## src/rtl/alu_pkg.sv

```systemverilog
// Shared types and defaults for the ALU operand loader and the ALU operation units.
package alu_pkg;

   localparam int unsigned M_DEF          = 4;
   localparam int unsigned N_DEF          = 3;
   localparam int unsigned DEB_CICLOS_DEF = 16;

   typedef enum logic [1:0] {
      ESPERA_A  = 2'd0,
      ESPERA_B  = 2'd1,
      ESPERA_OP = 2'd2,
      LISTO     = 2'd3
   } estado_t;

   localparam logic [N_DEF-1:0] OP_AND   = 3'd0;
   localparam logic [N_DEF-1:0] OP_OR    = 3'd1;
   localparam logic [N_DEF-1:0] OP_XOR   = 3'd2;
   localparam logic [N_DEF-1:0] OP_SUMA  = 3'd3;
   localparam logic [N_DEF-1:0] OP_RESTA = 3'd4;

endpackage

```

## src/rtl/detector_flanco.sv

```systemverilog
// Synchronizes a raw button and emits one registered pulse per press.
// Optional debounce filter enabled with ALU_DEBOUNCE_EN.
module detector_flanco
`ifdef ALU_DEBOUNCE_EN
#(
   parameter int unsigned DEB_CICLOS = alu_pkg::DEB_CICLOS_DEF
)
`endif
(
   input  logic clk,
   input  logic rst,
   input  logic entrada_cruda,
   output logic pulso
);

   logic sync1_q;
   logic sync2_q;
   logic nivel;
   logic nivel_prev_q;
   logic pulso_q;

   always_ff @(posedge clk) begin
      if (rst) begin
         sync1_q      <= 1'b0;
         sync2_q      <= 1'b0;
         nivel_prev_q <= 1'b0;
         pulso_q      <= 1'b0;
      end else begin
         sync1_q      <= entrada_cruda;
         sync2_q      <= sync1_q;
         nivel_prev_q <= nivel;
         pulso_q      <= nivel & ~nivel_prev_q;
      end
   end

`ifdef ALU_DEBOUNCE_EN
   localparam int unsigned CW = $clog2(DEB_CICLOS + 1);

   logic          nivel_q;
   logic [CW-1:0] cnt_q;

   // Filtered level only follows sync2 after DEB_CICLOS stable cycles; any bounce restarts the count.
   always_ff @(posedge clk) begin
      if (rst) begin
         nivel_q <= 1'b0;
         cnt_q   <= '0;
      end else if (sync2_q == nivel_q) begin
         cnt_q   <= '0;
      end else if (cnt_q == CW'(DEB_CICLOS - 1)) begin
         nivel_q <= sync2_q;
         cnt_q   <= '0;
      end else begin
         cnt_q   <= cnt_q + CW'(1);
      end
   end

   assign nivel = nivel_q;
`else
   assign nivel = sync2_q;
`endif

   assign pulso = pulso_q;

endmodule

```

## src/rtl/alu_cargador_operandos.sv

```systemverilog
// Loads operand A, operand B and opcode from a shared switch bus, one per button press,
// then holds them for the ALU under a valid/ack handshake. Debounce enabled with ALU_DEBOUNCE_EN.
module alu_cargador_operandos
   import alu_pkg::*;
#(
   parameter int unsigned M = M_DEF,
   parameter int unsigned N = N_DEF
`ifdef ALU_DEBOUNCE_EN
   ,
   parameter int unsigned DEB_CICLOS = DEB_CICLOS_DEF
`endif
)
(
   input  logic         clk,
   input  logic         rst,
   input  logic [M-1:0] entrada,
   input  logic         boton_carga,
   input  logic         boton_cancelar,
   input  logic         alu_ack,
   output logic [M-1:0] expresionA,
   output logic [M-1:0] expresionB,
   output logic [N-1:0] operacion,
   output logic         valido,
   output logic [1:0]   estado
);

   logic pulso;

`ifdef ALU_DEBOUNCE_EN
   detector_flanco #(.DEB_CICLOS(DEB_CICLOS)) u_det_carga (
`else
   detector_flanco u_det_carga (
`endif
      .clk           (clk),
      .rst           (rst),
      .entrada_cruda (boton_carga),
      .pulso         (pulso)
   );

   estado_t        state_q, state_d;
   logic [M-1:0]   a_q, a_d;
   logic [M-1:0]   b_q, b_d;
   logic [N-1:0]   op_q, op_d;
   logic           valido_q, valido_d;

   always_ff @(posedge clk) begin
      if (rst) begin
         state_q  <= ESPERA_A;
         a_q      <= '0;
         b_q      <= '0;
         op_q     <= '0;
         valido_q <= 1'b0;
      end else begin
         state_q  <= state_d;
         a_q      <= a_d;
         b_q      <= b_d;
         op_q     <= op_d;
         valido_q <= valido_d;
      end
   end

   // Load sequence A -> B -> opcode -> hold until ack; cancel overrides pulse and ack.
   always_comb begin
      state_d  = state_q;
      a_d      = a_q;
      b_d      = b_q;
      op_d     = op_q;
      valido_d = valido_q;
      case (state_q)
         ESPERA_A: begin
            if (pulso) begin
               a_d     = entrada;
               state_d = ESPERA_B;
            end
         end
         ESPERA_B: begin
            if (pulso) begin
               b_d     = entrada;
               state_d = ESPERA_OP;
            end
         end
         ESPERA_OP: begin
            if (pulso) begin
               op_d     = entrada[N-1:0];
               valido_d = 1'b1;
               state_d  = LISTO;
            end
         end
         LISTO: begin
            if (alu_ack) begin
               valido_d = 1'b0;
               state_d  = ESPERA_A;
            end
         end
         default: state_d = ESPERA_A;
      endcase
      if (boton_cancelar) begin
         state_d  = ESPERA_A;
         a_d      = '0;
         b_d      = '0;
         op_d     = '0;
         valido_d = 1'b0;
      end
   end

   assign expresionA = a_q;
   assign expresionB = b_q;
   assign operacion  = op_q;
   assign valido     = valido_q;
   assign estado     = 2'(state_q);

endmodule

```

## config.mk

```make
export PLATFORM = asap7
export DESIGN_NAME = alu_cargador_operandos
export DESIGN_NICKNAME = d
export VERILOG_FILES = /design/src/rtl/alu_pkg.sv /design/src/rtl/detector_flanco.sv /design/src/rtl/alu_cargador_operandos.sv
export SDC_FILE = /design/constraint.sdc
export NUM_CORES = 1
export LEC_CHECK = 0
export BUFFER_PORTS_ARGS = -buffer_cell BUFx2_ASAP7_75t_R
export CORE_ASPECT_RATIO = 1.2
export CORE_MARGIN = 0.5
export CORE_UTILIZATION = 40
export CORNER = BC
export DETAILED_ROUTE_END_ITERATION = 8
export PLACE_DENSITY_LB_ADDON = 0.08
export SYNTH_ARGS = -nofsm -noshare
export SYNTH_HDL_FRONTEND = slang
export SYNTH_SLANG_ARGS = --single-unit
```

## constraint.sdc

```tcl
# times in ps, capacitances in fF
create_clock -name clk -period 150 [get_ports clk]
set_input_delay 22.5 -clock clk [delete_from_list [all_inputs] [get_ports clk]]
set_output_delay 22.5 -clock clk [all_outputs]
set_load 2 [all_outputs]
```

## asap7_excerpts/config.mk

```make
# Excerpt of asap7/config.mk
# The design's config.mk overrides what is set with ?=.
export DONT_USE_CELLS          = *x1p*_ASAP7* *xp*_ASAP7*
export DONT_USE_CELLS          += SDF* ICG*
export PLACE_DENSITY ?= 0.60
export MIN_ROUTING_LAYER       ?= M2
export MIN_CLK_ROUTING_LAYER   ?= M4
export MAX_ROUTING_LAYER       ?= M7
```

## asap7_excerpts/tech.lef

```lef
# Excerpt of asap7/lef/asap7_tech_1x_201209.lef
LAYER M2
  TYPE ROUTING ;
  DIRECTION HORIZONTAL ;
  WIDTH 0.018 ;
  PITCH 0.045 0.036 ;
END M2
LAYER M3
  TYPE ROUTING ;
  DIRECTION VERTICAL ;
  PITCH 0.036 ;
  WIDTH 0.018 ;
END M3
LAYER M4
  TYPE ROUTING ;
  DIRECTION HORIZONTAL ;
  PITCH 0.048 ;
  WIDTH 0.024 ;
END M4
LAYER M5
  TYPE ROUTING ;
  DIRECTION VERTICAL ;
  PITCH 0.048 ;
  WIDTH 0.024 ;
END M5
LAYER M6
  TYPE ROUTING ;
  DIRECTION HORIZONTAL ;
  PITCH 0.064 ;
  WIDTH 0.032 ;
END M6
LAYER M7
  TYPE ROUTING ;
  DIRECTION VERTICAL ;
  PITCH 0.064 ;
  WIDTH 0.032 ;
  TYPE ROUTING ;
  DIRECTION VERTICAL ;
END M7
# Excerpt of asap7/lef/asap7sc7p5t_28_R_1x_220121a.lef
SITE asap7sc7p5t
  CLASS CORE ;
  SIZE 0.054 BY 0.270 ;
END asap7sc7p5t
```

## asap7_excerpts/setRC.tcl

```tcl
# Excerpt of asap7/setRC.tcl
# Resistance in kohm and capacitance in fF, per um of wire. Final timing uses extracted values instead.
set_layer_rc -layer M2 -resistance 4.62311E-02 -capacitance 1.84542E-01
set_layer_rc -layer M3 -resistance 3.63251E-02 -capacitance 1.53955E-01
set_layer_rc -layer M4 -resistance 2.03083E-02 -capacitance 1.89434E-01
set_layer_rc -layer M5 -resistance 1.93005E-02 -capacitance 1.71593E-01
set_layer_rc -layer M6 -resistance 1.18619E-02 -capacitance 1.76146E-01
set_layer_rc -layer M7 -resistance 1.25311E-02 -capacitance 1.47030E-01
set_wire_rc -signal -resistance 3.23151E-02 -capacitance 1.73323E-01
set_wire_rc -clock -resistance 5.13971E-02 -capacitance 1.44549E-01
```

## asap7_excerpts/cells.lib

```liberty
/* An excerpt, not the whole library; the values are those that the flow read. Cells: for some kinds
   of gate, the type with the most total area after synthesis of run 1. Some cells of the worst
   setup path after layout of run 1 are included. Delay tables are given for some arcs of that path,
   cut to the rows and columns near its slews and loads. Further tables are examples, with their
   first few index points only. All files have the units and conditions of the first. Everything
   else is left out. */
/* asap7/lib/NLDM/asap7sc7p5t_INVBUF_RVT_FF_nldm_220122.lib.gz */
library (asap7sc7p5t_INVBUF_RVT_FF_nldm_211120) {
  delay_model : table_lookup;
  capacitive_load_unit (1,ff);
  leakage_power_unit : "1pW";
  time_unit : "1ps";
  voltage_unit : "1V";
  input_threshold_pct_fall : 50;
  input_threshold_pct_rise : 50;
  nom_temperature : 0;
  nom_voltage : 0.77;
  output_threshold_pct_fall : 50;
  output_threshold_pct_rise : 50;
  slew_lower_threshold_pct_fall : 10;
  slew_lower_threshold_pct_rise : 10;
  slew_upper_threshold_pct_fall : 90;
  slew_upper_threshold_pct_rise : 90;
  operating_conditions (PVT_0P77V_0C) {
    process : 1;
    temperature : 0;
    voltage : 0.77;
  }
  lu_table_template (delay_template_7x7_x1) {
    variable_1 : input_net_transition;
    variable_2 : total_output_net_capacitance;
  }
  cell (BUFx2_ASAP7_75t_R) {
    area : 0.0729;
    pin (Y) {
      direction : output;
      function : "A";
      timing () {
        related_pin : "A";
        timing_sense : positive_unate;
        timing_type : combinational;
        cell_rise (delay_template_7x7_x1) {
          index_1 ("10, 20");
          index_2 ("1.44, 2.88");
          values ( \
            "14.375, 16.6819", \
            "17.1077, 19.4002" \
          );
        }
      }
    }
    pin (A) {
      direction : input;
      capacitance : 0.577042;
    }
  }
  cell (INVx6_ASAP7_75t_R) {
    area : 0.11664;
    pin (Y) {
      direction : output;
      function : "!A";
      timing () {
        related_pin : "A";
        timing_sense : negative_unate;
        timing_type : combinational;
        cell_rise (delay_template_7x7_x1) {
          index_1 ("20, 40");
          index_2 ("5.76, 11.52");
          values ( \
            "9.58456, 13.2167", \
            "12.6889, 17.5425" \
          );
        }
      }
    }
    pin (A) {
      direction : input;
      capacitance : 3.86653;
    }
  }
}
/* asap7/lib/NLDM/asap7sc7p5t_OA_RVT_FF_nldm_211120.lib.gz */
library (asap7sc7p5t_OA_RVT_FF_nldm_211120) {
  cell (OA211x2_ASAP7_75t_R) {
    area : 0.11664;
    leakage_power () {
      value : 109.87;
    }
    pin (Y) {
      direction : output;
      function : "(A1 * B * C) + (A2 * B * C)";
    }
    pin (A1) {
      direction : input;
      capacitance : 0.541166;
    }
    pin (A2) {
      direction : input;
      capacitance : 0.570419;
    }
    pin (B) {
      direction : input;
      capacitance : 0.437017;
    }
    pin (C) {
      direction : input;
      capacitance : 0.447261;
    }
  }
}
/* asap7/lib/NLDM/asap7sc7p5t_SIMPLE_RVT_FF_nldm_211120.lib.gz */
library (asap7sc7p5t_SIMPLE_RVT_FF_nldm_250407) {
  cell (OR4x1_ASAP7_75t_R) {
    area : 0.10206;
    cell_leakage_power : 68.2901;
    leakage_power () {
      value : 68.2901;
    }
    pin (Y) {
      direction : output;
      function : "(A) + (B) + (C) + (D)";
    }
    pin (A) {
      direction : input;
      capacitance : 0.65693;
    }
    pin (B) {
      direction : input;
      capacitance : 0.613645;
    }
    pin (C) {
      direction : input;
      capacitance : 0.612334;
    }
    pin (D) {
      direction : input;
      capacitance : 0.630443;
    }
  }
}
/* asap7/lib/NLDM/asap7sc7p5t_SEQ_RVT_FF_nldm_220123.lib */
library (asap7sc7p5t_SEQ_RVT_FF_nldm_220123) {
  lu_table_template (delay_template_7x7) {
    variable_1 : input_net_transition;
    variable_2 : total_output_net_capacitance;
  }
  power_lut_template (passive_power_template_7x1) {
    variable_1 : input_transition_time;
  }
  cell (DFFHQNx1_ASAP7_75t_R) {
    area : 0.2916;
    leakage_power () {
      value : 150.698;
    }
    pin (QN) {
      direction : output;
      function : "IQN";
    }
    pin (CLK) {
      direction : input;
      capacitance : 0.52201;
      internal_power () {
        when : "(!D * !QN)";
        fall_power (passive_power_template_7x1) {
          index_1 ("5, 10, 20");
          values ( \
            "0.729938, 0.724046, 0.718802" \
          );
        }
      }
    }
    pin (D) {
      direction : input;
      capacitance : 0.62135;
    }
    ff (IQN,IQNN) {
      clocked_on : "CLK";
      next_state : "!D";
    }
  }
  cell (DFFHQNx2_ASAP7_75t_R) {
    area : 0.30618;
    pin (QN) {
      direction : output;
      function : "IQN";
      timing () {
        related_pin : "CLK";
        timing_sense : non_unate;
        timing_type : rising_edge;
        cell_fall (delay_template_7x7) {
          index_1 ("10, 20, 40");
          index_2 ("5.76, 11.52, 23.04");
          values ( \
            "52.0612, 61.8517, 77.669", \
            "54.794, 64.5851, 80.403", \
            "58.7419, 68.5314, 84.3531" \
          );
        }
      }
    }
    pin (CLK) {
      direction : input;
      capacitance : 0.521959;
    }
    pin (D) {
      direction : input;
      capacitance : 0.621553;
    }
    ff (IQN,IQNN) {
      clocked_on : "CLK";
      next_state : "!D";
    }
  }
}
```

[Cells and area after synthesis of run 1, for the excerpt's cell types]
Cells by type
  DFFHQNx1: number 18, area of all instances 5.249 um^2
  OA211x2: number 11, area of all instances 1.283 um^2
  OR4x1: number 11, area of all instances 1.123 um^2
  INVx6: number 1, area of all instances 0.117 um^2
  BUFx2: number 1, area of all instances 0.073 um^2
  types not in the excerpt (12): number 38, area of all instances 2.989 um^2
  total: number 80, area of all instances 10.833 um^2

[Slew, load and delay along the final worst setup path of run 1]
Extracted parasitics: loads include the wires, and delays are computed at the effective capacitance, not at the whole load.
Start of the path
  path type: reg-to-output
  clock arrival at the launching flip-flop: 32.8 ps
Arc by arc
  DFFHQNx2: pins CLK to QN, transitions rise to fall, input wire delay 0.0 ps, input slew 22.9 ps, fanout 6, load 7.47 fF, arc delay 58.0 ps
  INVx6: pins A to Y, transitions fall to rise, input wire delay 0.6 ps, input slew 34.1 ps, fanout 5, load 3.64 fF, arc delay 10.1 ps
  BUFx2: pins A to Y, transitions rise to rise, input wire delay 0.2 ps, input slew 11.8 ps, fanout 1, load 2.15 fF, arc delay 15.9 ps
At the end point
  arrival: 117.8 ps
  required time: 127.5 ps
  slack: 9.7 ps

==> results_dict.tcl, run 1 <==
set metrics [dict create \
    status "finished clean" \
    gp_congestion 0.484 \
    synth_most_common_cell "DFFHQNx1" \
    setup_tns_ps 0 \
    setup_viol 0 \
    core_area_um2 25.4 \
    synthTopCellsByCount "DFFHQNx1, INVx1, OA211x2, OR4x1, AND2x2" \
    hpwlAfterDp_um 131 \
    power-per-cell-area_mw_per_mm2 21600 \
    grtUsagem4_pct 2.71 \
    ios 23 \
    drt-wirelength-per-cell_um 1.21 \
    ant_nets 0 \
    p_leak_nw 9.03 \
    cts_buffer_depth 2 \
    drt_wl_total_um 180 \
    cp.required_ps 128 \
    hold_viol 0 \
    worstPathCellList "INVx6, BUFx2" \
    dpl_worst_slack_ps 14.7 \
    path_clk_slew_ps 23 \
    ys_seq_area_share_pct 48.5 \
    htreeDepth 1 \
    grt_start_max_net_pins 17 \
    fin_ws_ps 9.69 \
    vias_per_cell 5.46 \
    worst_slew_pin_slew_ps 63.2 \
    grt_use_m2_pct 13.4 \
    rr_worst_depth 4 \
    drv_cap 0 \
    grt_overflow_total 0 \
    final.min_clock_period_ps 140 \
    synth_ff_type "DFFHQNx1" \
    fin_nets 119 \
    arrival_ps 118 \
    crit_type "register to primary output" \
    grt_pass1_vias 733 \
    synthCells 80 \
    hold_path_depth 3 \
    synthesis.nets 89 \
    area_delta_synth_final_pct 28.9 \
    synth_area_leader_cell "DFFHQNx1" \
    fp.dieW_um 5.75 \
    crit_family "flip-flops" \
    cts_root_buf "BUFx2" \
    dr.pass1.iters 4 \
    max_freq_mhz 7130 \
    cp-startpoint "estado[1]$_SDFFE_PP0P_" \
    clock_skew_ps 2.27 \
    relSlewSlack_pct 80.2 \
    worstHoldStart "rst" \
    yosysWarningCount 1 \
    insertion_delay_ps 33 \
    crit_buf_inv 2 \
    avgSynthCellArea_um2 0.135 \
    rsz0062_at_grt "no" \
    reg2reg_slack_ps 15 \
    crit_cells 2 \
    synthArstFlopShare_pct 0 \
    ys_seq_elements 18 \
    vias 813 \
    cts_tree "built" \
    first_iter_violations 24 \
    vdd_drop_max_mv 6.97 \
    busiest_layer "M2" \
    num_rows 20 \
    cp-end-kind "primary output" \
    drive_above_1_share_pct 50.5 \
    start_util_pct 42.7 \
    fp.dieH_um 6.70 \
    worstReg2RegStart "estado[1]$_SDFFE_PP0P_" \
    fp.dieArea_um2 38.5 \
    m3_usage_pct 11.3 \
    drv_slew 0 \
    port_buffers 22 \
    grt_pass1_wl_um 302 \
    netlist_top_cells_area "DFFHQNx1, OA211x2, OR4x1, INVx1, AND2x2" \
    cts.sinks 18 \
    track_usage_pct 6.23 \
    drc 0 \
    ys_types 17 \
    netlist_area_um2 10.8 \
    start_kind "register" \
    synth_top_area_share_pct 48.5 \
    slowest_delay_ps 58 \
    worst_hold_path_type "input pin to register" \
    antenna_cells 0 \
    cts_buffers 3 \
    cpMaxStageDelayCell "DFFHQNx2" \
    cp_max_fo 6 \
    fin_crit_sh_pct 93.5 \
]
[metrics by stage]
| stage | instances | hold slack (ps) | utilization (%) | power (mW) | area [um2] |
|---|---|---|---|---|---|
| after floorplan | 80 | 17.7 | - | 0.200 | 10.8 |
| after global placement | 140 | 33.2 | 52.1 | 0.208 | 13.2 |
| after detailed placement | 140 | 33.2 | 52.1 | 0.208 | 13.2 |
| after CTS | 146 | 7.73 | 54.0 | 0.304 | 13.7 |
| after global routing | 149 | 6.96 | 55.1 | 0.310 | 14.0 |
| final | 149 | 8.29 | 55.1 | 0.301 | 14.0 |
[power breakdown]
| part | internal, mW | leakage [nW] | switching [mW] | total, mW |
|---|---|---|---|---|
| sequential | 0.182 | 3.01 | 0.000969 | 0.183 |
| combinational | 0.00882 | 5.81 | 0.0100 | 0.0188 |
| clock | 0.0432 | 0.217 | 0.0566 | 0.0997 |
| total | 0.234 | 9.03 | 0.0675 | 0.301 |
[what timing repair did]
action,4_1_cts,5_1_grt
gates resized for setup,1,0
endpoints found under the setup margin,1,1
hold buffers,2,0
hold endpoints to repair,3,0
setup buffers,0,3
[sequential cells by signal (all words and copies together), names as in the netlist]
signal and cells:
estado 2, expresionA 4, expresionB 4, operacion 3, u_det_carga.nivel 1, u_det_carga.nivel_prev_q 1, u_det_carga.pulso 1, u_det_carga.sync1_q 1
valido 1
[worst paths after layout]
| kind | end |
|---|---|
| min | u_det_carga.nivel$_SDFF_PP0_ |
| min reg2reg | u_det_carga.nivel$_SDFF_PP0_ |
| max reg2reg | expresionB[0]$_SDFFE_PP0P_ |
| max | estado[1] |
[worst min-delay path, stage by stage]
cell and delay [ps]:
BUFx2 10, BUFx2 15, NOR2x1 7
[cells in the final DEF, fill, tap and decap left out, types with 3 or more instances in the layout]
cell type / Yosys / layout
AND3x1: 3 / 3
OR4x1: 11 / 11
AND2x2: 5 / 5
BUFx3: 2 / 6
OA211x2: 11 / 11
DFFHQNx1: 18 / 17
BUFx2: 1 / 27
NOR2x1: 3 / 3
INVx1: 15 / 15
[logic make-up (layout without fill, tap and decap cells)]
| family | Yosys count | in the layout | synth area share [%] |
|---|---|---|---|
| compound gates | 15 | 15 | 15.9 |
| flops | 18 | 18 | 48.5 |
| buf+inv | 22 | 51 | 14.0 |
| simple gates | 25 | 25 | 21.7 |
[metal layers]
metal | vias up | wire [um]
M3 | 41 | 85
M2 | 426 | 71
M4 | 15 | 12
M7 | - | 0
M5 | 0 | 10
M6 | 0 | 0
M1 | 331 | -
[area by class of cell]
| type | instances | area (um2) |
|---|---|---|
| sequential | 18 | 5.26 |
| fill | 142 | 11.4 |
| tap | 40 | 1.17 |
| timing repair buffer | 30 | 2.27 |
| multi-input combinational | 40 | 4.07 |
| inverter | 17 | 0.860 |
| clock buffer | 4 | 0.335 |
No activity file was read; power rests on OpenSTA's default activity.
==> inputs of run 2 (changes only) <==
--- a/config.mk
+++ b/config.mk
@@ -8,8 +8,9 @@
 export BUFFER_PORTS_ARGS = -buffer_cell BUFx2_ASAP7_75t_R
 export CORE_ASPECT_RATIO = 1.2
 export CORE_MARGIN = 0.5
-export CORE_UTILIZATION = 40
+export CORE_UTILIZATION = 25
 export CORNER = BC
+export CTS_BUF_LIST = BUFx8_ASAP7_75t_R
 export DETAILED_ROUTE_END_ITERATION = 8
 export PLACE_DENSITY_LB_ADDON = 0.08
 export SYNTH_ARGS = -nofsm -noshare
==> run 2 against run 1 <==
  * Clock skew fell by 1.1 ps
  * Die area up 49%
  * Critical path depth did not move
  * Largest power group unchanged
  * Critical path type unchanged
==> results_dict.tcl, run 2 (same netlist as run 1, synthesis figures left out) <==
set metrics [dict create \
    worstPathCellList "INVx6, BUFx2" \
    hold_path_depth 3 \
    power-per-cell-area_mw_per_mm2 26800 \
    cts.sinks 18 \
    slowest_delay_ps 54 \
    cp.required_ps 128 \
    hpwlAfterDp_um 159 \
    gp_congestion 0.509 \
    layout_common_cells "BUFx2, DFFHQNx1, INVx1, OR4x1, OA211x2" \
    cp-end-kind "primary output" \
    vias_per_cell 4.89 \
    worstReg2RegStart "estado[1]$_SDFFE_PP0P_" \
    fp.dieW_um 7.01 \
    arrival_ps 122 \
    rsz0062_at_grt "no" \
    drive_above_1_share_pct 49.5 \
    final.min_clock_period_ps 144 \
    first_iter_violations 13 \
    drv_slew 0 \
    status "finished clean" \
    drt-wirelength-per-cell_um 1.35 \
    worst_hold_slack_ps 9.23 \
    crit_type "register to primary output" \
    fp.dieArea_um2 57.6 \
    track_usage_pct 4.75 \
    worstHoldStart "rst" \
    cts_buffer_depth 2 \
    drc 0 \
    relSlewSlack_pct 79.5 \
    p_leak_nw 9.22 \
    ios 23 \
    drt_wl_total_um 215 \
    fin_crit_sh_pct 96.3 \
    cts_root_buf "BUFx8" \
    cts_buffers 3 \
    cpMaxStageDelayCell "DFFHQNx2" \
    max_freq_mhz 6920 \
    cts_tree "built" \
    reg2reg_slack_ps 23 \
    clock_skew_ps 1.17 \
    r2r-end "operacion[1]$_SDFFE_PP0P_" \
    hold_viol 0 \
    m4_length_um 17 \
    path_clk_slew_ps 12 \
    cp_max_fo 13 \
    grt_pass1_vias 750 \
    area_delta_synth_final_pct 33.9 \
    worstHoldEndpoint "u_det_carga.nivel$_SDFF_PP0_" \
    setup_tns_ps 0 \
    worst_slew_pin_slew_ps 65.5 \
    core_area_um2 41.7 \
    start_kind "register" \
    vias 777 \
    htreeDepth 1 \
    power_uw 388 \
    vdd_drop_max_mv 4.26 \
    setup_viol 0 \
    rr_worst_depth 3 \
    num_rows 26 \
    m3_length_um 95 \
    grt_pass1_wl_um 329 \
    grt_overflow_total 0 \
    fill_cells 205 \
    dpl-instance-area_um2 13.6 \
    drv_cap 0 \
    fin_nets 117 \
    ant_nets 0 \
    dr.pass1.iters 2 \
    fp.dieH_um 8.21 \
    grt_start_max_net_pins 17 \
    port_buffers 22 \
    insertion_delay_ps 34 \
    fin_area_um2 14.5 \
    final_common_cell "BUFx2" \
    start_util_pct 26.0 \
    m2_length_um 93 \
    antenna_cells 0 \
    worst_hold_path_type "input pin to register" \
]
[run 2: cell count changes in the layout (fill, tap and decap cells not counted)]
| cell | before | now |
|---|---|---|
| BUFx2 | 27 | 24 |
| BUFx3 | 6 | 4 |
| BUFx4f | 1 | 0 |
| BUFx8 | 0 | 4 |
[run 2: repair_timing]
item / CTS / global route
gates resized for setup: 1 / 0
setup buffers: 0 / 1
gates cloned: 0 / 0
endpoints found under the hold margin: 2 / 1
setup endpoints to repair: 1 / 1
hold buffers: 1 / 1
[run 2: final cells by class]
type / instances / area, um2 / share of cell area (%)
timing repair buffer: 28 / 2.10 / 14.5
multi-input combinational: 40 / 4.07 / 28.0
inverter: 17 / 0.860 / 5.93
sequential: 18 / 5.26 / 36.3
tap: 52 / 1.52 / 10.5
clock buffer: 4 / 0.700 / 4.82
[run 2: worst max-delay path by stage]
stage / endpoint / depth (start not counted) / start / slack, ps
floorplan: expresionA[0]$_SDFFE_PP0P_ / 5 / estado[1]$_SDFFE_PP0P_ / 19
global placement: expresionB[1]$_SDFFE_PP0P_ / 3 / estado[1]$_SDFFE_PP0P_ / 14
detailed placement: expresionB[1]$_SDFFE_PP0P_ / 3 / estado[1]$_SDFFE_PP0P_ / 14
CTS: estado[1] / 2 / estado[1]$_SDFFE_PP0P_ / 4
global route: estado[1] / 2 / estado[1]$_SDFFE_PP0P_ / 2
finish: estado[1] / 2 / estado[1]$_SDFFE_PP0P_ / 6
[run 2: report_power, final]
part	total, mW	internal, mW	switching, mW
clock	0.185	0.120	0.0641
sequential	0.185	0.184	0.000963
combinational	0.0190	0.00881	0.0102
[run 2: worst max-delay path: cells and delay by family (launching register included)]
family                 cells  cell delay [ps]
buffers and inverters      2               32
DFF                        1               54
[run 2: metal layers]
metal	vias up	share of wire (%)	global-route usage (%)
M1	327	-	-
M2	393	43	10.3
M3	45	44	8.74
M4	12	7.9	2.03
M5	0	3.7	2.30
M6	0	0	0
M7	-	0	0
[run 2: through the flow]
step	utilization, %	std cells	setup slack, ps
2_1_floorplan	-	80	19.2
3_3_place_gp	32.5	152	13.9
3_5_place_dp	32.5	152	13.9
4_1_cts	34.4	157	3.75
5_1_grt	34.8	159	2.34
6_report	34.8	159	5.55
==> inputs of run 3 (changes only) <==
--- a/config.mk
+++ b/config.mk
@@ -8,7 +8,7 @@
 export BUFFER_PORTS_ARGS = -buffer_cell BUFx2_ASAP7_75t_R
 export CORE_ASPECT_RATIO = 1.2
 export CORE_MARGIN = 0.5
-export CORE_UTILIZATION = 25
+export CORE_UTILIZATION = 54
 export CORNER = BC
 export CTS_BUF_LIST = BUFx8_ASAP7_75t_R
 export DETAILED_ROUTE_END_ITERATION = 8
==> constraint.sdc (replaced) <==
# times in ps, capacitances in fF
create_clock -name clk -period 145 [get_ports clk]
set_input_delay 21.75 -clock clk [delete_from_list [all_inputs] [get_ports clk]]
set_output_delay 21.75 -clock clk [all_outputs]
set_load 2 [all_outputs]
==> run 3 against run 2 <==
  * Clock power is essentially flat
  * Global-route usage up 3.6 points
  * Register-to-register slack worse by 6 ps
  * Sequential cell count did not move
  * Wire length decreased by 19%
  * Via count is 3.6% higher
  * Critical path depth is the same
  * Cell count shrank 10%
  * Power is 2.3% higher
  * First-iteration DRC count did not move
  * Clock skew is 0.15 ps lower
  * Critical endpoint unchanged
  * Largest cell class unchanged
  * Highest routed layer unchanged
==> results_dict.tcl, run 3 (same netlist as run 1, synthesis figures left out) <==
set metrics [dict create \
    cts_buffers 3 \
    vias_per_cell 5.63 \
    reg2reg_slack_ps 16 \
    final.min_clock_period_ps 138 \
    rr_worst_depth 4 \
    grt_pass1_vias 780 \
    p_leak_nw 9.22 \
    core_area_um2 19.4 \
    fp.dieArea_um2 30.0 \
    worst_hold_slack_ps 9.28 \
    cts_buffer_depth 2 \
    crit_type "register to primary output" \
    vdd_drop_max_mv 9.73 \
    hold_path_depth 3 \
    insertion_delay_ps 33 \
    arrival_ps 116 \
    fill_cells 118 \
    dr.pass1.iters 2 \
    final_common_cell "BUFx2" \
    p_seq_share_pct 48.2 \
    clockPowerShare_pct 46.9 \
    max_freq_mhz 7240 \
    fp.dieH_um 5.91 \
    power-per-cell-area_mw_per_mm2 28300 \
    setup_tns_ps 0 \
    first_iter_violations 13 \
    clock_skew_ps 1.02 \
    fin_ws_ps 6.80 \
    cp_max_fo 13 \
    regArea_um2 5.26 \
    p_switching_uw 73.3 \
    fin_crit_sh_pct 95.3 \
    start_kind "register" \
    drv_slew 0 \
    fp.dieW_um 5.09 \
    cp.required_ps 123 \
    num_rows 18 \
    power_uw 397 \
    cts_tree "built" \
    htreeDepth 1 \
    cp-startpoint "estado[1]$_SDFFE_PP0P_" \
    m4_length_um 19 \
    worstReg2RegStart "estado[1]$_SDFFE_PP0P_" \
    sw_frac_of_total_pct 18.5 \
    drt_wl_total_um 174 \
    area_delta_synth_final_pct 29.6 \
    grt_pass1_wl_um 300 \
    drc 0 \
    drv_cap 0 \
    critPathCapture "estado[1]" \
    setup_viol 0 \
    rsz0062_at_grt "no" \
    track_usage_pct 8.31 \
    gp_congestion 0.519 \
    drt-wirelength-per-cell_um 1.22 \
    cts.sinks 18 \
    combinationalPowerShare_pct 4.9 \
    cp-end-kind "primary output" \
    relSlewSlack_pct 80.7 \
    antenna_cells 0 \
    start_util_pct 55.8 \
    r2r-end "valido$_SDFFE_PP0P_" \
    hold_viol 0 \
    m2_length_um 63 \
    multi_input_area_um2 4.07 \
    p_int_uw 324 \
    cts_root_buf "BUFx8" \
    hpwlAfterDp_um 126 \
    worst_hold_path_type "input pin to register" \
    vias 805 \
    ios 23 \
    status "finished clean" \
    fin_nets 117 \
    dpl_worst_slack_ps 9.94 \
    grt_start_max_net_pins 17 \
    layout_common_cells "BUFx2, DFFHQNx1, INVx1, OR4x1, OA211x2" \
    ant_nets 0 \
    worst_slew_pin_slew_ps 61.9 \
    fin_cells 143 \
    drive_above_1_share_pct 49.5 \
    path_clk_slew_ps 11 \
    dp.cells 136 \
    port_buffers 22 \
    m3_length_um 82 \
    grt_overflow_total 0 \
]
-- run 3: cell counts in the layout (fill, tap and decap cells not counted) --
Identical to the previous run, type by type.
-- run 3: power by group through the flow --
stage / Sequential (mW) / Clock [mW] / Combinational [mW]
floorplan: 0.197 / 0 / 0.00998
global placement: 0.197 / 0 / 0.0181
detailed placement: 0.197 / 0 / 0.0182
CTS: 0.191 / 0.188 / 0.0194
global route: 0.191 / 0.193 / 0.0203
finish: 0.191 / 0.186 / 0.0194
-- run 3: worst max-delay path: stages, from the launching register on --
cell and delay, ps:
DFFHQNx2 51, INVx6 13, BUFx2 18
-- run 3: repair_timing --
action / 4_1_cts / 5_1_grt
setup buffers: 0 / 1
hold buffers: 2 / 0
setup endpoints to repair: 1 / 1
endpoints found under the hold margin: 2 / 0
gates resized for setup: 1 / 0
-- run 3: how the worst min path moves through the flow --
stage,from,endpoint
floorplan,rst,u_det_carga.nivel$_SDFF_PP0_
global placement,u_det_carga.sync1_q$_SDFF_PP0_,u_det_carga.nivel$_SDFF_PP0_
detailed placement,u_det_carga.sync1_q$_SDFF_PP0_,u_det_carga.nivel$_SDFF_PP0_
CTS,rst,u_det_carga.nivel$_SDFF_PP0_
global route,rst,u_det_carga.nivel$_SDFF_PP0_
finish,rst,u_det_carga.nivel$_SDFF_PP0_
-- run 3: metal layers --
layer / share of wire, % / track usage (%) / up-vias
M7: 0 / 0 / -
M6: 0 / 0 / 0
M5: 5.2 / 5.33 / 0
M4: 11 / 1.74 / 15
M3: 47 / 15.8 / 57
M2: 36 / 18.2 / 406
M1: - / - / 327
-- run 3: cell type report --
cell class	instances	area share [%]
clock buffers	4	4.98
inverters	17	6.13
multi-input cells	40	29.0
flip-flops and latches	18	37.5
well taps	36	7.48
repair buffers	28	15.0
-- run 3: per-stage QoR --
stage / util, % / instance area [um2]
6_report: 72.3 / 14.0
5_1_grt: 72.3 / 14.0
4_1_cts: 71.8 / 14.0
3_5_place_dp: 67.4 / 13.1
3_3_place_gp: 67.4 / 13.1
2_1_floorplan: - / 10.8
